**src/rtl/tron_game_pkg.sv**
```systemverilog
`default_nettype none
// ============================================================================
// Module      : tron_game_pkg
// Description : Shared game state and screen encodings, plus the keyboard
//               keycode constants used by the Tron match controller.
// Revision    : 1.0 - initial release
// ============================================================================
package tron_game_pkg;

    typedef enum logic [2:0] {
        MENU          = 3'd0,
        ROUND_PAUSED  = 3'd1,
        ROUND_STARTED = 3'd2,
        ROUND_OVER    = 3'd3,
        MATCH_OVER    = 3'd4
    } game_state_t;

    typedef enum logic [2:0] {
        SCR_MENU         = 3'd0,
        SCR_MAP          = 3'd1,
        SCR_ROUND_RESULT = 3'd2,
        SCR_MATCH_RESULT = 3'd3
    } screen_t;

    localparam logic [7:0] KEY_ENTER = 8'h28;
    localparam logic [7:0] KEY_UP    = 8'h52;
    localparam logic [7:0] KEY_DOWN  = 8'h51;

    // Paused and running rounds share the map backdrop.
    function automatic screen_t screen_of(input game_state_t st);
        case (st)
            ROUND_PAUSED,
            ROUND_STARTED: screen_of = SCR_MAP;
            ROUND_OVER:    screen_of = SCR_ROUND_RESULT;
            MATCH_OVER:    screen_of = SCR_MATCH_RESULT;
            default:       screen_of = SCR_MENU;
        endcase
    endfunction

endpackage
`default_nettype wire

```
**src/rtl/key_press_detect.sv**
```systemverilog
`default_nettype none
// ============================================================================
// Module      : key_press_detect
// Description : Registers the previous keycode and emits one-cycle press
//               strobes for ENTER, UP and DOWN; a held key fires only once.
// Revision    : 1.0 - initial release
// ============================================================================
module key_press_detect
    import tron_game_pkg::*;
(
    input  logic       Clk,
    input  logic       Reset,
    input  logic       Reset_Game,
    input  logic [7:0] keycode,
    output logic       enter_o,
    output logic       up_o,
    output logic       down_o
);

    logic [7:0] prev_key_q;
    logic       new_key;

    always_ff @(posedge Clk or posedge Reset) begin
        if (Reset) begin
            prev_key_q <= 8'h00;
        end else if (Reset_Game) begin
            prev_key_q <= 8'h00;
        end else begin
            prev_key_q <= keycode;
        end
    end

    assign new_key = (keycode != prev_key_q);
    assign enter_o = new_key && (keycode == KEY_ENTER);
    assign up_o    = new_key && (keycode == KEY_UP);
    assign down_o  = new_key && (keycode == KEY_DOWN);

endmodule
`default_nettype wire

```
**src/rtl/match_state_ctrl.sv**
```systemverilog
`default_nettype none
// ============================================================================
// Module      : match_state_ctrl
// Description : N-player Tron match controller: map menu, pause/start, crash
//               tracking, scoring, first-to-WINS_TO_MATCH match end.
//               Define MATCH_PAUSE_EN to allow pausing a running round.
// Revision    : 1.0 - initial release
// ============================================================================
module match_state_ctrl
    import tron_game_pkg::*;
#(
    parameter int NUM_PLAYERS   = 2,
    parameter int NUM_MAPS      = 4,
    parameter int WINS_TO_MATCH = 3,
    parameter int SCORE_W       = 4,
    localparam int MAP_W        = (NUM_MAPS > 1) ? $clog2(NUM_MAPS) : 1,
    localparam int WIN_W        = $clog2(NUM_PLAYERS)
) (
    input  logic                           Clk,
    input  logic                           Reset,
    input  logic                           Reset_Game,
    input  logic [7:0]                     keycode,
    input  logic [NUM_PLAYERS-1:0]         crash,
    output logic [2:0]                     game_state,
    output logic [MAP_W-1:0]               map_sel,
    output logic [2:0]                     screen_sel,
    output logic                           load_background,
    output logic                           round_active,
    output logic [NUM_PLAYERS-1:0]         alive,
    output logic [NUM_PLAYERS*SCORE_W-1:0] scores,
    output logic [WIN_W-1:0]               winner,
    output logic                           winner_vld
);

    localparam logic [MAP_W-1:0]   MAP_LAST  = MAP_W'(NUM_MAPS - 1);
    localparam logic [SCORE_W-1:0] SCORE_MAX = {SCORE_W{1'b1}};
    localparam logic [SCORE_W-1:0] WINS_C    = SCORE_W'(WINS_TO_MATCH);

    game_state_t                   state_q, state_d;
    screen_t                       screen_q, screen_d;
    logic [MAP_W-1:0]              map_q, map_d;
    logic [NUM_PLAYERS-1:0]        alive_q, alive_d;
    logic [NUM_PLAYERS*SCORE_W-1:0] scores_q, scores_d;
    logic [WIN_W-1:0]              winner_q, winner_d;
    logic                          win_vld_q, win_vld_d;
    logic                          load_q, load_d;
    logic                          active_q, active_d;

    logic                          key_enter, key_up, key_down;
    logic [NUM_PLAYERS-1:0]        alive_next;
    logic [2:0]                    survivors;
    logic [WIN_W-1:0]              win_idx;
    logic [SCORE_W-1:0]            win_score;
    logic [NUM_PLAYERS*SCORE_W-1:0] scores_won;

    function automatic logic [2:0] popcount(input logic [NUM_PLAYERS-1:0] v);
        logic [2:0] cnt;
        cnt = 3'd0;
        for (int i = 0; i < NUM_PLAYERS; i++) begin
            cnt = cnt + 3'(v[i]);
        end
        return cnt;
    endfunction

    function automatic logic [WIN_W-1:0] survivor_idx(input logic [NUM_PLAYERS-1:0] v);
        logic [WIN_W-1:0] idx;
        idx = '0;
        for (int i = 0; i < NUM_PLAYERS; i++) begin
            if (v[i]) begin
                idx = WIN_W'(i);
            end
        end
        return idx;
    endfunction

    key_press_detect u_keys (
        .Clk        (Clk),
        .Reset      (Reset),
        .Reset_Game (Reset_Game),
        .keycode    (keycode),
        .enter_o    (key_enter),
        .up_o       (key_up),
        .down_o     (key_down)
    );

    always_comb begin
        state_d    = state_q;
        map_d      = map_q;
        alive_d    = alive_q;
        scores_d   = scores_q;
        winner_d   = winner_q;
        win_vld_d  = win_vld_q;
        load_d     = 1'b0;

        // Dead players' crash bits drop out through the AND with alive_q.
        alive_next = alive_q & ~crash;
        survivors  = popcount(alive_next);
        win_idx    = survivor_idx(alive_next);
        win_score  = '0;
        scores_won = scores_q;
        for (int i = 0; i < NUM_PLAYERS; i++) begin
            if (alive_next[i]) begin
                win_score = (scores_q[i*SCORE_W +: SCORE_W] == SCORE_MAX) ?
                            SCORE_MAX : scores_q[i*SCORE_W +: SCORE_W] + 1'b1;
                scores_won[i*SCORE_W +: SCORE_W] = win_score;
            end
        end

        case (state_q)
            MENU: begin
                if (key_up) begin
                    map_d = (map_q == MAP_LAST) ? '0 : map_q + 1'b1;
                end else if (key_down) begin
                    map_d = (map_q == '0) ? MAP_LAST : map_q - 1'b1;
                end else if (key_enter) begin
                    state_d  = ROUND_PAUSED;
                    scores_d = '0;
                    alive_d  = '1;
                    load_d   = 1'b1;
                end
            end
            ROUND_PAUSED: begin
                if (key_enter) begin
                    state_d = ROUND_STARTED;
                end
            end
            ROUND_STARTED: begin
                alive_d = alive_next;
                if (survivors == 3'd1) begin
                    scores_d  = scores_won;
                    winner_d  = win_idx;
                    win_vld_d = 1'b1;
                    load_d    = 1'b1;
                    state_d   = (win_score >= WINS_C) ? MATCH_OVER : ROUND_OVER;
                end else if (survivors == 3'd0) begin
                    win_vld_d = 1'b0;
                    load_d    = 1'b1;
                    state_d   = ROUND_OVER;
                end
`ifdef MATCH_PAUSE_EN
                else if (key_enter && ((alive_q & crash) == '0)) begin
                    state_d = ROUND_PAUSED;
                end
`else
`endif
            end
            ROUND_OVER: begin
                if (key_enter) begin
                    state_d   = ROUND_PAUSED;
                    alive_d   = '1;
                    win_vld_d = 1'b0;
                    load_d    = 1'b1;
                end
            end
            MATCH_OVER: begin
                if (key_enter) begin
                    state_d   = MENU;
                    scores_d  = '0;
                    alive_d   = '1;
                    win_vld_d = 1'b0;
                    load_d    = 1'b1;
                end
            end
            default: begin
                state_d = MENU;
            end
        endcase

        screen_d = screen_of(state_d);
        active_d = (state_d == ROUND_STARTED);
    end

    always_ff @(posedge Clk or posedge Reset) begin
        if (Reset) begin
            state_q   <= MENU;
            screen_q  <= SCR_MENU;
            map_q     <= '0;
            alive_q   <= '1;
            scores_q  <= '0;
            winner_q  <= '0;
            win_vld_q <= 1'b0;
            load_q    <= 1'b0;
            active_q  <= 1'b0;
        end else if (Reset_Game) begin
            state_q   <= MENU;
            screen_q  <= SCR_MENU;
            map_q     <= '0;
            alive_q   <= '1;
            scores_q  <= '0;
            winner_q  <= '0;
            win_vld_q <= 1'b0;
            load_q    <= 1'b0;
            active_q  <= 1'b0;
        end else begin
            state_q   <= state_d;
            screen_q  <= screen_d;
            map_q     <= map_d;
            alive_q   <= alive_d;
            scores_q  <= scores_d;
            winner_q  <= winner_d;
            win_vld_q <= win_vld_d;
            load_q    <= load_d;
            active_q  <= active_d;
        end
    end

    assign game_state      = state_q;
    assign screen_sel      = screen_q;
    assign map_sel         = map_q;
    assign alive           = alive_q;
    assign scores          = scores_q;
    assign winner          = winner_q;
    assign winner_vld      = win_vld_q;
    assign load_background = load_q;
    assign round_active    = active_q;

endmodule
`default_nettype wire
```
**config.mk**
```make
export PLATFORM = asap7
export DESIGN_NAME = match_state_ctrl
export DESIGN_NICKNAME = d
export VERILOG_FILES = /design/src/rtl/tron_game_pkg.sv /design/src/rtl/key_press_detect.sv /design/src/rtl/match_state_ctrl.sv
export SDC_FILE = /design/constraint.sdc
export NUM_CORES = 1
export LEC_CHECK = 0
export CAP_MARGIN = 20
export CORE_MARGIN = 2
export CORE_UTILIZATION = 35
export CORNER = WC
export DETAILED_ROUTE_END_ITERATION = 16
export DONT_BUFFER_PORTS = 1
export GPL_ROUTABILITY_DRIVEN = 0
export SKIP_CTS_REPAIR_TIMING = 1
export SLEW_MARGIN = 20
export SYNTH_ARGS = -nofsm -noshare
export SYNTH_HDL_FRONTEND = slang
export SYNTH_HIERARCHICAL = 1
export SYNTH_MINIMUM_KEEP_SIZE = 0
export SYNTH_SLANG_ARGS = --single-unit
```
**constraint.sdc**
```tcl
# times in ps, capacitances in fF
create_clock -name Clk -period 1710 [get_ports Clk]
set_input_delay 85.5 -clock Clk [delete_from_list [all_inputs] [get_ports Clk]]
set_output_delay 85.5 -clock Clk [all_outputs]
set_load 10 [all_outputs]
```
* After elaboration in Yosys (flattened, before gate mapping)
Index checks and enable logic that the tools add are counted.
Word-level totals: flip-flop bits (word level) 30, output and inout bits 22, input port bits 13, logic and storage cells 116
Cells by class: reduce and logical (&&, ||, !) cells 21, magnitude comparators 1, bitwise gates (word level) 2, mux-type cells 53, eq/ne operators 23, add/sub/neg operators 5
Operators by type and width (number):
- two-way mux 8 bit | 6
- two-way mux 3 bit | 10
- two-way mux 4 bit | 6
- one-hot mux 8 bit (3 select lines) | 1
- two-way mux 2 bit | 10
- equality test 8 x 7 -> 1 bit (second input constant) | 2
- two-way mux 1 bit | 15
- != test 3 bit (second input constant) | 5
- one-hot mux 3 bit (5 select lines) | 1
- equality test 3 x 2 -> 1 bit (second input constant) | 4
- one-hot mux 2 bit (3 select lines) | 2
- AND reduction 5 bit | 2
- adder 4 x 1 -> 4 bit (second input constant) | 2
- equality test 4 bit (second input constant) | 2
- equality test 8 x 6 -> 1 bit (second input constant) | 1
- != test 8 bit | 1
- nonzero test 4 bit | 2
- equality test 3 x 1 -> 1 bit (second input constant) | 2
- equality test 3 bit (second input constant) | 2
- zero test 3 bit | 2
- AND reduction 3 bit | 2
- nonzero test 2 bit | 3
- nonzero test 3 bit | 2
- >= comparator 4 x 2 -> 1 bit (second input constant) | 1
- other kinds (15) | 19

* Longest topological paths before layout
Gate-level depths: netlist of the first run.
depth after elaboration 12, depth in mapped cells 10, depth with buffers taken out 10

* Cells and area by module
The synthesis of the first run kept the hierarchy.
By module, submodules not included:
- match_state_ctrl | instances 1, cells an instance 147, seq. area each 7.961 um2, area an instance 19.275 um2
- key_press_detect | instances 1, cells an instance 40, seq. area each 3.033 um2, area an instance 6.269 um2

* Worst setup path before layout of the first run
OpenSTA, ideal clock, no wires.
path kind register -> register, start register u_keys.prev_key_q[6], end register scores_q[1] (netlist: scores[1]), buffers on the path 0, data required time 1674.5 ps, data arrival time 530.4 ps, path slack 1144.0 ps, cell stages (with the launch flop) 11, setup time 35.5 ps, period minus slack after synthesis 566.0 ps, cells stage by stage DFFASRHQNx1 XNOR2x1 OR4x1 OR5x1 AND5x1 NOR2x1 OA21x2 AOI21x1 NAND2x1 AND2x2 OA21x2
Between the ends: elaborated cells between the ends (all ways) 12, classes of those cells eq/ne: 3; mux: 5; reduce/logical: 4
RTL lines:
- start, declared | RTL line key_press_detect.sv:20 | logic [7:0] prev_key_q;
- start signal, assigned | RTL line key_press_detect.sv:29 | prev_key_q <= keycode;
- != test 8 bit | RTL line key_press_detect.sv:33 | assign new_key = (keycode != prev_key_q);
- logical AND 1 bit | RTL line key_press_detect.sv:35 | assign up_o = new_key && (keycode == KEY_UP);
- via key_up | RTL line match_state_ctrl.sv:49 | logic key_enter, key_up, key_down;
- != test 3 bit (no line)
- AND reduction 5 bit (no line)
- end signal, assigned | RTL line match_state_ctrl.sv:199 | scores_q <= scores_d;
- end, declared | RTL line match_state_ctrl.sv:43 | logic [NUM_PLAYERS*SCORE_W-1:0] scores_q, scores_d;
The timed path passes the listed nets, and every way through them passes these cells. The select of a mux whose other input is x is not followed. A chain may end at the register's enable or synchronous reset.

* Worst setup path in the final report of the first run
start register u_keys.prev_key_q[0], end register scores_q[1] (netlist: scores[1])
The elaborated chain is that of the path after synthesis.

==> results of run 1 <==
==> cells by family (layout without fill, tap and decap cells) <==
| group | Yosys count | after routing | share of synthesized area, % |
|---|---|---|---|
| AOI/OAI and AO/OA | 42 | 42 | 17.5 |
| and+or+nand+nor | 64 | 64 | 23.2 |
| xor gates and xnor gates | 12 | 12 | 7.82 |
| buffers and inverters | 37 | 42 | 7.88 |
| DFF | 29 | 29 | 43.0 |
| other | 3 | 30 | 0.514 |
==> final cells by class <==
cell class,instances,area share (%)
tie,30,4.53
multi-input combinational,118,42.9
sequential,29,38.0
timing repair buffer,3,0.756
inverter,31,4.69
clock buffer,8,2.92
tap,62,6.25
==> per-stage QoR <==
stage | power, mW | cells | instance area, um^2 | hold WS (ps)
2_1_floorplan | 0.0152 | 214 | 26.7 | 83.5
3_3_place_gp | 0.0154 | 271 | 27.9 | 77.7
3_5_place_dp | 0.0154 | 271 | 27.9 | 77.6
4_1_cts | 0.0273 | 279 | 28.8 | -14.5
5_1_grt | 0.0282 | 281 | 28.9 | 0.624
6_report | 0.0270 | 281 | 28.9 | 7.66
==> placed cells by master (no fill, tap or decap), drive strengths merged <==
cell type | synthesis | final
AND2 | 17 | 17
AND3 | 8 | 8
AND4 | 4 | 4
AND5 | 3 | 3
AO21 | 13 | 13
AO22 | 1 | 1
AO32 | 1 | 1
AOI21 | 7 | 7
AOI22 | 4 | 4
BUF | 6 | 11
DFFASRHQN | 29 | 29
INV | 31 | 31
NAND2 | 9 | 9
NOR2 | 12 | 12
OA21 | 13 | 13
OAI21 | 3 | 3
OR2 | 4 | 4
OR3 | 3 | 3
OR4 | 2 | 2
OR5 | 2 | 2
TIEHI | 2 | 29
TIELO | 1 | 1
XNOR2 | 11 | 11
XOR2 | 1 | 1
==> worst max path at each step <==
stage                         startpoint         to  cells after the start
finish              u_keys/prev_key_q[0]  scores[1]                     10
CTS                 u_keys/prev_key_q[6]  scores[1]                     10
global route        u_keys/prev_key_q[0]  scores[1]                     10
floorplan           u_keys/prev_key_q[6]  scores[1]                     10
detailed placement  u_keys/prev_key_q[6]  scores[1]                     10
global placement    u_keys/prev_key_q[6]  scores[1]                     10
==> power by group <==
part           leakage [nW]  switching (mW)  internal, mW  total, mW
combinational           215         0.00282       0.00151    0.00454
clock                  14.1         0.00527       0.00658     0.0119
sequential             59.0        0.000274        0.0103     0.0106
==> sequential cells by signal (all words and copies together) (netlist names) <==
signal and count:
winner_vld 1, alive 2, load_background 1, map_sel 2, u_keys/prev_key_q 8, game_state 3, screen_sel 2, winner 1
scores 8, round_active 1
==> layer usage <==
metal	part of all wire, %	vias to the layer above	GRT usage [%]
M1	-	634	-
M2	38	910	7.54
M3	44	73	6.80
M4	8.5	28	1.97
M5	8.9	0	2.53
M6	0	0	0
M7	0	-	0
==> impl_results.md, run 1 <==
- Critical Path Start Type: register
- WL per Instance: 1.72 um
- Mapped Cells: 187
- IR drop worst, VDD: 0.000265 V
- Vias per cell: between 5 and 6
- Synth warn: 33
- DRT Wirelength: 483 um
- Vias: 1645
- Crit Reg-Reg Endpoint: scores[1]
- CTS clk-pin slew, worst paths: 41 ps
- M2 Wirelength: 183 um
- Setup CP Type: reg2reg
- Min Tclk post-route: 594 ps
- First-pass GRT wire length: roughly 780 um
- Pre-CTS setup slack: 1118 ps
- Worst-Skew Late Latency: 75 ps
- Max_slew headroom: 38.0%
- Number of port buffers: 0
- Largest cells by area after synthesis: DFFASRHQNx1 (43%), AND2x2 (5.5%), INVx1 (5.3%)
- Hold Fails Final Rpt: 0
- Total CTS buffers: 5
- Reg-to-reg setup timing slack: 1116 ps
- Overflow after GRT: 0
- # Max-Cap Violations: 0
- Worst hold stages: 1
- CP Buf/Inv Count: 0
- Area leader, netlist: DFFASRHQNx1
- Cell repeated most along the worst path: OA21x2
- Antenna viol nets, final: 0
- Vias in the first global route: between 1500 and 2000
- Fill count: 406
- Setup_tns: 0 ps
- Final Cycle Share: 34.8%
- Die X: between 10 and 15 um
- Status: finished clean
- WP data required: 1758 ps
- # DRC: 0
- CP Capture Type: register
- Power Density: ~930 nW/um^2
- Slack of the critical path: 1116 ps
- Sequential Area: 11.0 um^2
- CP max FO: 6
- Top-count cell post-synth: INVx1
- # rows: 31
- Slowest cell on the critical path: DFFASRHQNx1
- Crit path max-delay family: simple AND/OR/NAND/NOR gates
- Worst path cell trace: XNOR2x1 > OR4x1 > OR5x1 > AND5x1 > NOR2x1 > OA21x2 > AOI21x1 > NAND2x1 > AND2x2 > OA21x2
- Mapped cell area: 25.5 um^2
- CTS H-Tree Depth: 2
- Worst clock skew: 7.47 ps
- Hold Crit Class: in2reg
- Post-synth top area share: 43.0%
- All-Layer GR Usage: ~3.8%
- Area growth, synth to finish: 13.3%
- Sequential area share after synthesis: 43.0%
- Ant diodes: 0
- Clock Tree Buf Depth: 2
- Async SR Flop Fraction: 100%
- Final max-slew violation count: 0
- Slowest stage delay, CP: a little over 100 ps
- Flops & latches, synth: 29
- Root Driver: BUFx2
- Worst-Margin Slew: 198 ps
- Main flop type after synthesis: DFFASRHQNx1
- Core Util, Final: approximately two fifths
- End of the worst hold path: u_keys/prev_key_q[2]
- Die Y: around 13 um
- LEAKAGE: 288 nW
- Avg Cell Area, Syn: 0.137 um^2
- Share of post-route cells with drive strength above 1: 25.6%
- CTS tree: built
- M4 WL post-DR: between 40 and 50 um
- Fmax achieved: 1680 MHz
- Die Footprint: 157 um^2
- Effective utilization at floorplan: 36.0%
- TritonCTS Sinks: 29
- Setup violations, final: 0
- DP Wirelength: 384 um
- Min-delay src: keycode[2]
- Synth unique cells: 33
- Multi-input logic area: between 10 and 15 um^2
- Worst Reg-to-Reg Cells: 10
- CORE AREA: a little over 70 um^2
- R2r startpoint: u_keys/prev_key_q[0]
- M3 WL post-DR: 214 um
- Commonest cells in the netlist: INVx1 (31), DFFASRHQNx1 (29), AND2x2 (16)
- RSZ-0062 raised after global routing: false
- Drt pass-1 iters: 3
- Iter 0 DRT Violations: 29
- Worst EP arrival: 643 ps
- # nets final: 231
- I/O pin cnt: 35
- Largest net degree at the start of global routing: 22
Note: power is estimated with default switching activity, not from simulation.
==> inputs of run 2 (changes only) <==
==> constraint.sdc (replaced) <==
# times in ps, capacitances in fF
create_clock -name Clk -period 540 [get_ports Clk]
set_input_delay 27 -clock Clk [delete_from_list [all_inputs] [get_ports Clk]]
set_output_delay 27 -clock Clk [all_outputs]
set_load 10 [all_outputs]
==> run 2 against run 1 <==
Compared with the run above:
- the flow now finishes with violations (negative setup slack)
- hold slack got worse by 1.6 ps
- count of clock-buffer cells in the layout fell by 1
- combinational power rose to 4.0 times the previous value
- first-iteration DRC count up 10%
- clock skew is essentially flat
- design area up 13%
- cell count increased by 18%
- die area did not move
==> impl_results.md, run 2 (synthesis results as in run 1) <==
- Status: finished with violations
- Failing checks: negative setup slack
- Share of post-route cells with drive strength above 1: roughly two fifths
- All-Layer GR Usage: 3.94%
- Number of port buffers: 0
- TritonCTS Sinks: 29
- RSZ-0062 raised after global routing: true
- Pwr Total: 0.0808 mW
- Vias per cell: 5.73
- Hold Crit Class: in2reg
- Vias: about 1900
- Total CTS buffers: 5
- Iter 0 DRT Violations: 32
- # rows: 31
- Antenna viol nets, final: 0
- # nets final: 282
- Slack of the critical path: -6.60 ps
- Overflow after GRT: 0
- Root Driver: BUFx2
- # DRC: 0
- First-pass GRT wire length: 801 um
- Worst path cell trace: XNOR2x1 > OR4x1 > OR5x1 > AND5x1 > NOR2x1 > OA21x2 > OR2x2 > AO21x1 > AND3x1 > OA21x2
- DP Wirelength: slightly above 400 um
- I/O pin cnt: 35
- CP max FO: 3
- IR drop worst, VDD: 0.000788 V
- CP Capture Type: register
- Core Util, Final: 46.0%
- Clock Tree Buf Depth: 2
- Cell repeated most along the worst path: OA21x2
- Die Y: 12.5 um
- Final Cycle Share: 101%
- Final cell count without fillers: 331
- Drt pass-1 iters: 3
- Die Footprint: 157 um^2
- Power Density: between 2000 and 2500 nW/um^2
- Largest net degree at the start of global routing: 15
- Placed inst area: 29.2 um^2
- Max_slew headroom: 40.3%
- WL per Instance: 1.64 um
- Worst clock skew: around 7.5 ps
- Critical Path Start Type: register
- Fmax achieved: 1830 MHz
- Ant diodes: 0
- DRT Wirelength: 543 um
- CTS H-Tree Depth: 2
- Finished layout cell area: 32.7 um^2
- Area growth, synth to finish: 27.9%
- # Max-Cap Violations: 0
- Setup violations, final: 5
- Min Tclk post-route: 547 ps
- WP data required: 587 ps
- Final max-slew violation count: 0
- Most common cell after layout, fill and taps aside: BUFx2
- Vias in the first global route: between 1500 and 2000
- Worst-Margin Slew: 191 ps
- CTS tree: built
- Placed insts: ~290
- Slowest stage delay, CP: 106 ps
- Worst EP arrival: a little under 600 ps
- CTS clk-pin slew, worst paths: 39 ps
- LEAKAGE: 363 nW
- Setup CP Type: reg2reg
- Worst-Skew Late Latency: 74 ps
- Hold Fails Final Rpt: 0
- Die X: 12.5 um
- CORE AREA: 71.0 um^2
- Effective utilization at floorplan: ~36%
- Slowest cell on the critical path: DFFASRHQNx1
- Most frequent cells in the layout: BUFx2 (55), INVx1 (31), DFFASRHQNx1 (29), TIEHIx1 (29), AND2x2 (16)
## run 2: worst paths after layout
kind / slack [ps] / to / from / cells after the start
worst max-delay path: -7 / scores[3] / u_keys/prev_key_q[0] / 10
worst min-delay path: 6 / game_state[2] / Reset_Game / 2
worst max register to register: -7 / scores[3] / u_keys/prev_key_q[0] / 10
worst min register to register: 95 / scores[6] / scores[6] / 1
max in group asynchronous: 378 / game_state[2] / Reset / 5
min in group asynchronous: 12 / u_keys/prev_key_q[5] / Reset / 4
## run 2: where the power goes
part           total [mW]  leakage [nW]  switching, mW  internal (mW)
registers          0.0335          59.0       0.000927         0.0325
clock network      0.0293          8.96         0.0157         0.0136
logic              0.0180           295         0.0102        0.00747
total              0.0808           363         0.0268         0.0536
## run 2: critical path, delay by kind of cell, from the launching register on
family	cells	cell delay, ps
compound gates	3	105
flops	1	106
simple gates	6	271
xor+xnor	1	39
## run 2: per-layer routing
layer | GRT usage, % | vias to the layer above | routed length (um) | part of all wire (%)
M1 | - | 735 | - | -
M2 | 7.85 | 1049 | 200 | 37
M3 | 7.18 | 85 | 262 | 48
M4 | 1.87 | 27 | 45 | 8.3
M5 | 2.55 | 0 | 33 | 6.1
M6 | 0 | 0 | 0 | 0
M7 | 0 | - | 0 | 0
## run 2: through the flow
stage	setup TNS, ps	setup WS (ps)	hold slack [ps]
floorplan	0	0.916	25.0
global placement	0	3.93	19.5
detailed placement	-6.36	-2.76	18.8
CTS	-29.2	-7.69	-71.0
global route	-133	-18.7	2.28
finish	-18.3	-6.60	6.03
## run 2: area by class of cell
class,instances,area (um^2)
fill,396,38.3
multi-input combinational,118,12.5
timing repair buffer,54,4.13
inverter,31,1.36
tap,62,1.81
tie,30,1.31
sequential,29,11.0
clock buffer,7,0.612
